<file path="src/rtl/i2c_pkg.sv">
// Shared definitions for the I2C master transmitter and target receiver.
// Holds the receiver state encoding, the R/W bit values and the bit
// counter reload value.
package i2c_pkg;

    typedef enum logic [2:0] {
        IDLE     = 3'd0,
        ADDR     = 3'd1,
        ADDR_ACK = 3'd2,
        DATA     = 3'd3,
        DATA_ACK = 3'd4,
        IGNORE   = 3'd5
    } i2c_state_t;

    localparam logic I2C_RW_WRITE = 1'b0;
    localparam logic I2C_RW_READ  = 1'b1;

    // Bytes are shifted MSB first; the counter starts at bit 7.
    localparam logic [2:0] BIT_CNT_MSB = 3'd7;

endpackage

</file>
<file path="src/rtl/i2c_bus_sync.sv">
// Synchronizer and bus-event detector for SCL/SDA.
// Ports:
//   clk, reset           system clock, synchronous active-high reset
//   i2c_scl, i2c_sda     raw bus pins, asynchronous to clk
//   scl_rise, scl_fall   one-cycle SCL edge strobes
//   start_det, stop_det  one-cycle START / STOP strobes
//   sda_s                synchronized SDA
// All registers reset to 1 so an idle bus produces no edge after reset.
module i2c_bus_sync #(
    parameter int SYNC_STAGES = 2
) (
    input  logic clk,
    input  logic reset,
    input  logic i2c_scl,
    input  logic i2c_sda,
    output logic scl_rise,
    output logic scl_fall,
    output logic start_det,
    output logic stop_det,
    output logic sda_s
);

    logic [SYNC_STAGES-1:0] r_scl_sync;
    logic [SYNC_STAGES-1:0] r_sda_sync;
    logic                   r_scl_q;
    logic                   r_sda_q;
    logic                   w_scl_s;
    logic                   w_sda_s;

    always_ff @(posedge clk) begin
        if (reset) begin
            r_scl_sync <= '1;
            r_sda_sync <= '1;
            r_scl_q    <= 1'b1;
            r_sda_q    <= 1'b1;
        end else begin
            r_scl_sync <= {r_scl_sync[SYNC_STAGES-2:0], i2c_scl};
            r_sda_sync <= {r_sda_sync[SYNC_STAGES-2:0], i2c_sda};
            r_scl_q    <= w_scl_s;
            r_sda_q    <= w_sda_s;
        end
    end

    assign w_scl_s = r_scl_sync[SYNC_STAGES-1];
    assign w_sda_s = r_sda_sync[SYNC_STAGES-1];

    assign scl_rise = w_scl_s & ~r_scl_q;
    assign scl_fall = ~w_scl_s & r_scl_q;
    // Requiring SCL high in both samples suppresses START/STOP when SCL and
    // SDA move in the same cycle.
    assign start_det = w_scl_s & r_scl_q & r_sda_q & ~w_sda_s;
    assign stop_det  = w_scl_s & r_scl_q & ~r_sda_q & w_sda_s;
    assign sda_s     = w_sda_s;

endmodule

</file>
<file path="src/rtl/i2c_target_rx.sv">
// Write-only I2C target receiver.
// Ports:
//   clk, reset          system clock (>= 8x SCL), synchronous active-high reset
//   i2c_scl, i2c_sda    bus pins (SDA as seen on the wire)
//   sda_oe              1 = pull SDA low (ACK), 0 = release
//   addr_match          pulse when address == DEV_ADDR with a write
//   rx_data, rx_valid   last received byte and its one-cycle update strobe
//   stop_seen           pulse on STOP
//   busy                high whenever the FSM is not IDLE
//   dbg_state           current FSM state (i2c_state_t encoding)
module i2c_target_rx
    import i2c_pkg::*;
#(
    parameter logic [6:0] DEV_ADDR    = 7'h50,
    parameter int         SYNC_STAGES = 2
) (
    input  logic       clk,
    input  logic       reset,
    input  logic       i2c_scl,
    input  logic       i2c_sda,
    output logic       sda_oe,
    output logic       addr_match,
    output logic [7:0] rx_data,
    output logic       rx_valid,
    output logic       stop_seen,
    output logic       busy,
    output logic [2:0] dbg_state
);

    logic w_scl_rise, w_scl_fall, w_start, w_stop, w_sda_s;

    i2c_bus_sync #(.SYNC_STAGES(SYNC_STAGES)) u_bus_sync (
        .clk       (clk),
        .reset     (reset),
        .i2c_scl   (i2c_scl),
        .i2c_sda   (i2c_sda),
        .scl_rise  (w_scl_rise),
        .scl_fall  (w_scl_fall),
        .start_det (w_start),
        .stop_det  (w_stop),
        .sda_s     (w_sda_s)
    );

    i2c_state_t r_state, w_state_nxt;
    logic [2:0] r_cnt, w_cnt_nxt;
    logic [6:0] r_shift, w_shift_nxt;
    logic [7:0] r_rx_data, w_rx_data_nxt;
    logic       r_rx_valid, w_rx_valid_nxt;
    logic       r_addr_match, w_addr_match_nxt;
    logic       r_stop_seen, w_stop_seen_nxt;
    logic       r_sda_oe, w_sda_oe_nxt;
    logic [7:0] w_byte;

    // The byte as it stands once the bit now on SDA is shifted in.
    assign w_byte = {r_shift, w_sda_s};

    always_ff @(posedge clk) begin
        if (reset) begin
            r_state      <= IDLE;
            r_cnt        <= 3'd0;
            r_shift      <= 7'd0;
            r_rx_data    <= 8'h00;
            r_rx_valid   <= 1'b0;
            r_addr_match <= 1'b0;
            r_stop_seen  <= 1'b0;
            r_sda_oe     <= 1'b0;
        end else begin
            r_state      <= w_state_nxt;
            r_cnt        <= w_cnt_nxt;
            r_shift      <= w_shift_nxt;
            r_rx_data    <= w_rx_data_nxt;
            r_rx_valid   <= w_rx_valid_nxt;
            r_addr_match <= w_addr_match_nxt;
            r_stop_seen  <= w_stop_seen_nxt;
            r_sda_oe     <= w_sda_oe_nxt;
        end
    end

    always_comb begin
        w_state_nxt      = r_state;
        w_cnt_nxt        = r_cnt;
        w_shift_nxt      = r_shift;
        w_rx_data_nxt    = r_rx_data;
        w_rx_valid_nxt   = 1'b0;
        w_addr_match_nxt = 1'b0;
        w_stop_seen_nxt  = 1'b0;
        w_sda_oe_nxt     = r_sda_oe;

        // START/STOP override everything and drop any partial byte.
        if (w_stop) begin
            w_state_nxt     = IDLE;
            w_sda_oe_nxt    = 1'b0;
            w_stop_seen_nxt = 1'b1;
        end else if (w_start) begin
            w_state_nxt  = ADDR;
            w_cnt_nxt    = BIT_CNT_MSB;
            w_sda_oe_nxt = 1'b0;
        end else begin
            case (r_state)
                ADDR: begin
                    if (w_scl_rise) begin
                        w_shift_nxt = w_byte[6:0];
                        if (r_cnt == 3'd0) begin
                            if (w_byte[7:1] == DEV_ADDR && w_byte[0] == I2C_RW_WRITE)
                                w_state_nxt = ADDR_ACK;
                            else
                                w_state_nxt = IGNORE;
                        end else begin
                            w_cnt_nxt = r_cnt - 3'd1;
                        end
                    end
                end
                // First SCL fall drives the ACK, the second releases it.
                // sda_oe itself tells the two falls apart.
                ADDR_ACK, DATA_ACK: begin
                    if (w_scl_fall) begin
                        if (!r_sda_oe) begin
                            w_sda_oe_nxt     = 1'b1;
                            w_addr_match_nxt = (r_state == ADDR_ACK);
                        end else begin
                            w_sda_oe_nxt = 1'b0;
                            w_cnt_nxt    = BIT_CNT_MSB;
                            w_state_nxt  = DATA;
                        end
                    end
                end
                DATA: begin
                    if (w_scl_rise) begin
                        w_shift_nxt = w_byte[6:0];
                        if (r_cnt == 3'd0) begin
                            w_rx_data_nxt  = w_byte;
                            w_rx_valid_nxt = 1'b1;
                            w_state_nxt    = DATA_ACK;
                        end else begin
                            w_cnt_nxt = r_cnt - 3'd1;
                        end
                    end
                end
                IGNORE: begin
                    w_sda_oe_nxt = 1'b0;
                end
                default: begin
                end
            endcase
        end
    end

    assign sda_oe     = r_sda_oe;
    assign addr_match = r_addr_match;
    assign rx_data    = r_rx_data;
    assign rx_valid   = r_rx_valid;
    assign stop_seen  = r_stop_seen;
    assign busy       = (r_state != IDLE);
    assign dbg_state  = r_state;

endmodule
</file>
<file path="config.mk">
export PLATFORM = asap7
export DESIGN_NAME = i2c_target_rx
export DESIGN_NICKNAME = d
export VERILOG_FILES = /design/src/rtl/i2c_pkg.sv /design/src/rtl/i2c_bus_sync.sv /design/src/rtl/i2c_target_rx.sv
export SDC_FILE = /design/constraint.sdc
export NUM_CORES = 1
export LEC_CHECK = 0
export ABC_AREA = 1
export BUFFER_PORTS_ARGS = -buffer_cell BUFx2_ASAP7_75t_R
export CORE_UTILIZATION = 52
export CORNER = TC
export DETAILED_ROUTE_END_ITERATION = 7
export HOLD_SLACK_MARGIN = 5.0
export PLACE_DENSITY = 0.83
export SLEW_MARGIN = 10
export SYNTH_ARGS = -nofsm -noshare
export SYNTH_HDL_FRONTEND = slang
export SYNTH_HIERARCHICAL = 1
export SYNTH_MINIMUM_KEEP_SIZE = 0
export SYNTH_SLANG_ARGS = --single-unit
</file>
<file path="constraint.sdc">
# times in ps, capacitances in fF
create_clock -name clk -period 340 [get_ports clk]
set_input_delay 34 -clock clk [delete_from_list [all_inputs] [get_ports clk]]
set_output_delay 34 -clock clk [all_outputs]
set_load 3 [all_outputs]
</file>
==> metrics.md, run 1 <==
| Metric | Value |
|---|---|
| VDD IR-drop max | between 0.0015 and 0.002 V |
| Slew margin rel. | about 64% |
| Setup-failing EPs final | 0 |
| RSZ-0062 raised after global routing | false |
| Period minus WS final | roughly 290 ps |
| Mean area per synthesized cell | between 0.1 and 0.15 um^2 |
| Yosys reg bits | 31 |
| Post-DP HPWL | 276 um |
| Total CTS buffers | 5 |
| Place WS | between 40 and 50 ps |
| Required time worst endpoint | around 380 ps |
| M3 Use GR | 12.1% |
| Buffers on Ports | 19 |
| Chip height | 8.86 um |
| Vias in the first global route | around 1400 |
| CTS clk-pin slew, worst paths | 30 ps |
| PD cells | 10100 mW/mm^2 |
| Syn. warnings | 33 |
| Crit path arrival time | between 300 and 400 ps |
| Crit path launch | u_bus_sync/r_scl_sync[1] |
| Status | completed |
| Unique masters post-synth | 25 |
| Crit start category | flip-flop |
| Worst setup endpoint | r_shift[3] |
| Period utilisation layout | ~85% |
| Crit end category | flip-flop |
| Ys flop type | DFFHQNx1 |
| Placed cell areas | ~27 um^2 |
| Mapped Area | approximately 24 um^2 |
| DRT iter0 DRCs | 50 |
| Clk buf depth | 2 |
| Setup TNS | 0 ps |
| Total power | approximately 280 uW |
| M4 WL | 26 um |
| Least-Margin Pin Slew | about 110 ps |
| Syn Nets | 200 |
| M4 Use GR | roughly 2.5% |
| P_leak | 25.1 nW |
| Sequential-to-total area share from yosys stat | 37.0% |
| Final cell count without fillers | between 200 and 300 |
| First-pass GRT wire length | approximately 600 um |
| N_diodes | 0 |
| Die Width | 8.86 um |
| P&R area growth vs syn | 12.4% |
| # nets final | between 200 and 250 |
| Worst-Skew Late Latency | 51 ps |
| Hold WC Path Type | input port to flip-flop |
| Synth Instances | between 150 and 200 |
| Initial Util | between 50% and 60% |
| Final Hold Viols | 0 |
| Core Area | ~46 um^2 |
| Crit path kind | flip-flop to flip-flop |
| Max Clock Freq | approximately 3500 MHz |
| CTS tree | done |
| R2R depth | 8 |
| # IOs | 20 |
| Slack of the worst reg-to-reg path | around 51 ps |
| Fin. max-slew vios | 0 |
| Reg-to-Reg End | r_shift[3] |
| H-tree Lvls | 2 |
| Post-route ant nets | 0 |
| Clock skew | around 5 ps |
| # rows | 25 |
| Root Buffer | BUFx2 |
| Wirelength, routed | between 300 and 400 um |
| GRT Util Overall | under 10% |
| Worst r2r src | u_bus_sync/r_scl_sync[1] |
| Die ar. | a little under 80 um^2 |
| Max-cap violations | 0 |
| Routed length on M2 | ~140 um |
| Final GP Congestion | about 0.51 |
| Largest net degree at the start of global routing | 18 |
| Final Cell Area | roughly 27 um^2 |
| Vias per cell | 5.36 |
| # DRC | 0 |
| TritonCTS Sinks | 31 |
| M3 WL post-DR | between 150 and 200 um |
| Worst setup margin | between 50 and 60 ps |
| Drt pass-1 iters | 3 |
| CP Max Fanout | 14 |
| Dpl cells | 260 |
| Via count | around 1400 |
| Global route overflow | 0 |
| M2 Resource Use GR | 12.6% |
| WL/cell | approximately 1.3 um |
| GRT Max-Usage Layer | M2 |
| Fraction of registers with async set/reset | 0% |
| Post-CTS sizing | 0 |
| Layout cell share with drive strength beyond 1 | between 20% and 30% |
==> cells in the mapped netlist, types with 6 or more instances <==
library cell | number | area share (%)
AO21x1 | 8 | 2.9
AOI21x1 | 20 | 9.5
DFFHQNx1 | 31 | 37
INVx1 | 35 | 6.3
NAND2x1 | 24 | 8.6
NAND3x1 | 6 | 3.9
NOR2x1 | 13 | 4.7
OA211x2 | 7 | 3.3
OAI21x1 | 9 | 4.3
==> cell families after synthesis <==
family | share of synthesized area (%)
and+or+nand+nor | 28.4
buffers and inverters | 12.6
AOI/OAI and AO/OA | 20.0
DFF | 37.0
xor gates and xnor gates | 1.97
==> critical path: stages (launching register included) <==
cell and delay, ps:
DFFHQNx1 74, INVx4 14, NAND2x2 19, NOR2x2 22, INVx2 17, AND3x1 33
NAND2x1 44, NAND2x1 22, OA211x2 29
==> worst min path at each step <==
stage	slack (ps)	endpoint	from	depth (start not counted)
floorplan	43	rx_data[1]	reset	2
global placement	46	u_bus_sync/r_scl_sync[1]	u_bus_sync/r_scl_sync[0]	1
detailed placement	46	u_bus_sync/r_scl_sync[1]	u_bus_sync/r_scl_sync[0]	1
CTS	18	r_cnt[2]	reset	2
global route	15	u_bus_sync/r_scl_sync[0]	i2c_scl	3
finish	19	r_cnt[2]	reset	2
==> what timing repair did <==
| item | in CTS | in global routing |
|---|---|---|
| endpoints found under the hold margin | 2 | 0 |
| hold buffers | 2 | 0 |
| setup buffers | 0 | 0 |
==> area by class of cell <==
class	instances	area, um^2
sequential	31	9.04
fill	256	18.5
tap	50	1.46
multi-input combinational	114	12.3
timing repair buffer	22	1.62
inverter	45	2.30
clock buffer	8	0.714
==> registers in the layout (all words and copies together), names as in the netlist <==
signal and count:
sda_oe 1, dbg_state 3, u_bus_sync/r_scl_q 1, u_bus_sync/r_sda_sync 2
r_cnt 3, stop_seen 1, r_shift 7, u_bus_sync/r_sda_q 1
addr_match 1, rx_valid 1, rx_data 8, u_bus_sync/r_scl_sync 2
==> stage by stage <==
step	hold WS, ps	utilization (%)
after floorplan	43.2	-
after global placement	45.9	57.9
after detailed placement	46.2	57.9
after CTS	17.5	59.8
after global routing	14.7	59.8
final	19.4	59.8
==> cell usage in the layout (no fill, tap or decap), types with 3 or more instances in the layout <==
| cell | count |
|---|---|
| INVx2 | 4 |
| AND2x2 | 4 |
| BUFx2 | 28 |
| INVx4 | 4 |
| NAND3x1 | 6 |
| NAND2x2 | 4 |
| AO21x1 | 8 |
| OR3x1 | 3 |
| NOR2x2 | 4 |
| AND3x1 | 3 |
| AOI21x1 | 20 |
| XOR2x2 | 3 |
| NAND2x1 | 24 |
| OAI21x1 | 9 |
| OA211x2 | 7 |
| INVx1 | 35 |
| NOR2x1 | 13 |
| DFFHQNx1 | 31 |
==> where the power goes <==
| part | internal, mW | switching (mW) |
|---|---|---|
| Sequential | 0.117 | 0.00809 |
| Clock | 0.0329 | 0.0356 |
| Combinational | 0.0324 | 0.0519 |
==> metal layers <==
layer	up-vias	share of wire [%]
M7	-	0
M6	0	0
M5	0	3.2
M4	17	7.6
M3	50	49
M2	728	40
M1	651	-
No activity file was read; power rests on OpenSTA's default activity.
==> inputs of run 2 (changes only) <==
Settings changed: CELL_PAD_IN_SITES_DETAIL_PLACEMENT set to 0, CELL_PAD_IN_SITES_GLOBAL_PLACEMENT set to 2, CORE_UTILIZATION 52 to 38, PLACE_DENSITY 0.83 to 0.9.
==> run 2 against run 1 <==
  * Critical path depth stayed put
  * Fmax is 1.0% lower
  * Critical endpoint is now r_shift[2]
  * Sequential cell count stayed put
  * Total power up 0.16%
  * Wire length up 4.1%
  * Count of clock-buffer cells in the layout unchanged
  * Sequential share of layout area decreased by 0.28 points
  * Highest routed layer unchanged
==> metrics.md, run 2 (synthesis gave the netlist of run 1 again) <==
| Metric | Value |
|---|---|
| Status | completed (unchanged) |
| Hold Path Depth | 2 (unchanged) |
| Global route overflow | 0 (unchanged) |
| # IOs | 20 (unchanged) |
| Core Area | 62.6 um^2 (was 45.9 um^2) |
| Required time worst endpoint | 378 ps (about the same) |
| Hold_ws | 18.2 ps (was 19.4 ps) |
| TritonCTS Sinks | 31 (unchanged) |
| R2R depth | 8 (unchanged) |
| CTS tree | done (unchanged) |
| Buffers on Ports | 19 (unchanged) |
| Crit end category | flip-flop (unchanged) |
| Setup TNS | 0 ps (unchanged) |
| Die ar. | 100 um^2 (was 78.4 um^2) |
| Vias in the first global route | 1494 (was 1445) |
| Most frequent cells in the layout | INVx1, DFFHQNx1, BUFx2 (unchanged) |
| # rows | 29 (was 25) |
| Crit path kind | flip-flop to flip-flop (unchanged) |
| Initial Util | 39.0% (was 53.2%) |
| Drt pass-1 iters | 2 (was 3) |
| Max FFs per register | 8 (unchanged) |
| Most common cell after layout, fill and taps aside | INVx1 (unchanged) |
| # DRC | 0 (unchanged) |
| Post-CTS Setup Bufs | 0 (unchanged) |
| Chip height | 10.0 um (was 8.86 um) |
| Period utilisation layout | 86.0% (was 85.1%) |
| Finished Core Util | 44.2% (was 59.8%) |
| Post-DP HPWL | 283 um (was 276 um) |
| Clock skew | 4.45 ps (was 4.88 ps) |
| Hold buffer count at cts | 2 (unchanged) |
| CTS clk-pin slew, worst paths | 29 ps (was 30 ps) |
| Least-Margin Pin Slew | 120 ps (was 114 ps) |
| Dpl cells | 268 (was 260) |
| Total CTS buffers | 5 (unchanged) |
| DRT iter0 DRCs | 13 (was 50) |
| # nets final | 223 (unchanged) |
| Die Width | 10.0 um (was 8.86 um) |
| N_diodes | 0 (unchanged) |
| Hold Crit Endpoint | r_cnt[1] (was r_cnt[2]) |
| Period minus WS final | 292 ps (was 289 ps) |
| Slew margin rel. | 62.5% (was 64.2%) |
| Setup-failing EPs final | 0 (unchanged) |
| P_leak | 25.1 nW (unchanged) |
| Clk buf depth | 2 (unchanged) |
| Worst-Skew Late Latency | 50 ps (was 51 ps) |
| Largest net degree at the start of global routing | 18 (unchanged) |
| Slack of the worst reg-to-reg path | 48 ps (was 51 ps) |
| Final Hold Viols | 0 (unchanged) |
| Reg-to-Reg End | r_shift[2] (was r_shift[3]) |
| Total power | 278 uW (about the same) |
| VDD IR-drop max | 0.00196 V (was 0.00182 V) |
| PD cells | 10000 mW/mm^2 (was 10100 mW/mm^2) |
| CP Max Fanout | 14 (unchanged) |
| Root Buffer | BUFx2 (unchanged) |
| GRT Util Overall | 4.79% (was 6.10%) |
| Wirelength, routed | 358 um (was 344 um) |
| Fin. max-slew vios | 0 (unchanged) |
| Post-CTS sizing | 0 (unchanged) |
| P&R area growth vs syn | 13.3% (was 12.4%) |
| Worst r2r src | u_bus_sync/r_scl_sync[1] (unchanged) |
| Crit start category | flip-flop (unchanged) |
| Final GP Congestion | 0.536 (was 0.508) |
| WL/cell | 1.29 um (was 1.27 um) |
| Crit path launch | u_bus_sync/r_scl_sync[1] (unchanged) |
| RSZ-0062 raised after global routing | false (unchanged) |
| First-pass GRT wire length | 616 um (was 602 um) |
| Max-cap violations | 0 (unchanged) |
| Max Clock Freq | 3420 MHz (was 3460 MHz) |
| Crit path arrival time | 330 ps (was 327 ps) |
| Layout cell share with drive strength beyond 1 | 29.1% (unchanged) |
| Post-route ant nets | 0 (unchanged) |
| Vias per cell | 5.35 (was 5.36) |
| Final cell count without fillers | 278 (was 270) |
| Hold WC Path Type | input port to flip-flop (unchanged) |
| Via count | 1486 (was 1446) |
| H-tree Lvls | 2 (unchanged) |
| Hold_sp | reset (unchanged) |
[run 2: cell counts in the layout (fill, tap and decap cells not counted)]
Identical to the previous run, type by type.
[run 2: metrics by stage]
stage	instance area (um^2)	worst slack, ps
2_1_floorplan	24.4	55.9
3_3_place_gp	26.8	51.3
3_5_place_dp	26.8	47.9
4_1_cts	27.7	46.3
5_1_grt	27.7	33.2
6_report	27.7	47.7
[run 2: area by class of cell]
| type | instances | area, um^2 |
|---|---|---|
| multi-input cells | 114 | 12.3 |
| well taps | 58 | 1.69 |
| repair buffers | 22 | 1.62 |
| flip-flops and latches | 31 | 9.04 |
| clock buffers | 8 | 0.714 |
| fillers | 347 | 34.9 |
| inverters | 45 | 2.30 |
[run 2: per-layer routing]
| metal | vias to the layer above | wire, um | GRT usage [%] |
|---|---|---|---|
| M5 | 0 | 11 | 1.74 |
| M4 | 15 | 23 | 2.29 |
| M7 | - | 0 | 0 |
| M6 | 0 | 0 | 0 |
| M1 | 651 | - | - |
| M3 | 48 | 174 | 9.40 |
| M2 | 772 | 149 | 9.96 |
[run 2: report_power, final]
part	total (mW)	leakage (nW)	internal (mW)	switching, mW
Clock	0.0685	0.784	0.0329	0.0356
Sequential	0.125	6.81	0.117	0.00827
Combinational	0.0846	17.5	0.0324	0.0522
Total	0.278	25.1	0.182	0.0960
[run 2: critical path, cell delays in order (launching register included)]
cell      delay (ps)
DFFHQNx1          74
INVx4             14
NAND2x2           18
NOR2x2            22
INVx2             17
AND3x1            33
NAND2x1           45
NAND2x1           23
OA211x2           30
[run 2: how the worst max path moves through the flow]
stage | to | depth (start not counted)
after floorplan | r_shift[3] | 10
after global placement | r_shift[4] | 8
after detailed placement | r_shift[2] | 8
after CTS | r_shift[2] | 8
after global routing | r_shift[4] | 8
final | r_shift[2] | 8
==> inputs of run 3 (changes only) <==
Settings changed: PLACE_DENSITY 0.9 to 0.87.
==> run 3 against run 2 <==
  * Critical path depth is the same
  * Non-clock buffer count did not move
  * Clock power shrank 0.7%
  * Sequential share of layout area about the same
  * Fmax about the same
  * Final cell count down 0.36%
  * Hold slack better by 1.4 ps
  * Design area shrank 0.11%
  * Global-route usage grew 0.078 points
  * Critical endpoint is now r_shift[4]
  * Highest routed layer unchanged
==> metrics.md, run 3 (synthesis gave the netlist of run 1 again) <==
| Metric | Value |
|---|---|
| Status | completed (unchanged) |
| Initial Util | 39.0% (unchanged) |
| Vias in the first global route | 1430 (was 1494) |
| CTS clk-pin slew, worst paths | 28 ps (was 29 ps) |
| # IOs | 20 (unchanged) |
| Vias per cell | 5.30 (was 5.35) |
| Final cell count without fillers | 277 (was 278) |
| Chip height | 10.0 um (unchanged) |
| Die ar. | 100 um^2 (unchanged) |
| Largest net degree at the start of global routing | 18 (unchanged) |
| # DRC | 0 (unchanged) |
| Root Buffer | BUFx2 (unchanged) |
| Hold_ws | 19.7 ps (was 18.2 ps) |
| Fillcell total | 334 (was 347) |
| Buffers on Ports | 19 (unchanged) |
| GRT Util Overall | 4.86% (was 4.79%) |
| Routed length on M2 | 147 um (was 149 um) |
| PD cells | 10000 mW/mm^2 (about the same) |
| Max FFs per register | 8 (unchanged) |
| # rows | 29 (unchanged) |
| Placed cell areas | 26.8 um^2 (unchanged) |
| Post-CTS sizing | 0 (unchanged) |
| Slack of the worst reg-to-reg path | 48 ps (about the same) |
| Global route overflow | 0 (unchanged) |
| WL/cell | 1.29 um (about the same) |
| Final GP Congestion | 0.548 (was 0.536) |
| Final Hold Viols | 0 (unchanged) |
| Most frequent cells in the layout | INVx1, DFFHQNx1, BUFx2 (unchanged) |
| Post-route ant nets | 0 (unchanged) |
| Most common cell after layout, fill and taps aside | INVx1 (unchanged) |
| Required time worst endpoint | 378 ps (about the same) |
| Post-DP HPWL | 279 um (was 283 um) |
| First-pass GRT wire length | 619 um (was 616 um) |
| P&R area growth vs syn | 13.2% (was 13.3%) |
| Max Clock Freq | 3420 MHz (about the same) |
| N_diodes | 0 (unchanged) |
| Die Width | 10.0 um (unchanged) |
| Worst-Skew Late Latency | 50 ps (about the same) |
| Total CTS buffers | 5 (unchanged) |
| Hold WC Path Type | input port to flip-flop (unchanged) |
| Wirelength, routed | 357 um (was 358 um) |
| Least-Margin Pin Slew | 117 ps (was 120 ps) |
| Layout cell share with drive strength beyond 1 | 28.8% (was 29.1%) |
| Finished Core Util | 44.2% (about the same) |
| Period utilisation layout | 85.9% (was 86.0%) |
| Place WS | 48.7 ps (was 47.9 ps) |
| Clock skew | 3.88 ps (was 4.45 ps) |
| Crit path arrival time | 330 ps (about the same) |
| Total power | 277 uW (was 278 uW) |
| VDD IR-drop max | 0.00149 V (was 0.00196 V) |
| P_leak | 25.1 nW (unchanged) |
| M4 WL | 23 um (unchanged) |
| Core Area | 62.6 um^2 (unchanged) |
| Drt pass-1 iters | 2 (unchanged) |
| TritonCTS Sinks | 31 (unchanged) |
| CTS tree | done (unchanged) |
| M3 WL post-DR | 168 um (was 174 um) |
| Crit path kind | flip-flop to flip-flop (unchanged) |
| Fin. max-slew vios | 0 (unchanged) |
| Clk buf depth | 2 (unchanged) |
| Worst setup margin | 48.0 ps (was 47.7 ps) |
| Slew margin rel. | 63.5% (was 62.5%) |
| Period minus WS final | 292 ps (about the same) |
| Dpl cells | 268 (unchanged) |
| Post-CTS Setup Bufs | 0 (unchanged) |
| Final Cell Area | 27.7 um^2 (about the same) |
| DRT iter0 DRCs | 28 (was 13) |
| Via count | 1468 (was 1486) |
| H-tree Lvls | 2 (unchanged) |
| # nets final | 223 (unchanged) |
| Setup TNS | 0 ps (unchanged) |
| CP Max Fanout | 14 (unchanged) |
| Setup-failing EPs final | 0 (unchanged) |
| Crit start category | flip-flop (unchanged) |
| Max-cap violations | 0 (unchanged) |
| Crit end category | flip-flop (unchanged) |
| RSZ-0062 raised after global routing | false (unchanged) |
run 3: final timing paths:
check,end,cells after the start,start
setup / recovery,r_shift[4],8,u_bus_sync/r_scl_sync[1]
hold / removal,u_bus_sync/r_scl_sync[0],3,i2c_scl
setup reg to reg,r_shift[4],8,u_bus_sync/r_scl_sync[1]
hold reg to reg,u_bus_sync/r_sda_sync[1],1,u_bus_sync/r_sda_sync[0]
run 3: power by group:
group / internal (mW) / switching, mW / total (mW) / leakage (nW)
logic: 0.0324 / 0.0520 / 0.0844 / 17.5
registers: 0.117 / 0.00823 / 0.125 / 6.81
clock network: 0.0326 / 0.0354 / 0.0680 / 0.784
total: 0.182 / 0.0956 / 0.277 / 25.1
run 3: layout make-up:
cell class	count	area (um^2)	area share, %
clock buffers	7	0.685	2.48
inverters	45	2.30	8.33
multi-input cells	114	12.3	44.5
flip-flops and latches	31	9.04	32.7
well taps	58	1.69	6.11
repair buffers	22	1.62	5.85
run 3: worst max-delay path: stages, from the launching register on:
cell and delay, ps:
DFFHQNx1 75, INVx4 15, NAND2x2 18, NOR2x2 22, INVx2 17, AND3x1 33
NAND2x1 45, NAND2x1 23, OA211x2 29
run 3: layer usage:
metal / vias up / share of wire (%) / GRT usage, %
M1: 650 / - / -
M2: 757 / 41 / 10.3
M3: 45 / 47 / 9.24
M4: 16 / 6.4 / 1.92
M5: 0 / 4.5 / 2.43
M6: 0 / 0 / 0
M7: - / 0 / 0
run 3: what timing repair did:
action                                  in CTS  in global routing
hold endpoints to repair                     2                  0
hold buffers                                 2                  0
endpoints found under the setup margin       0                  0
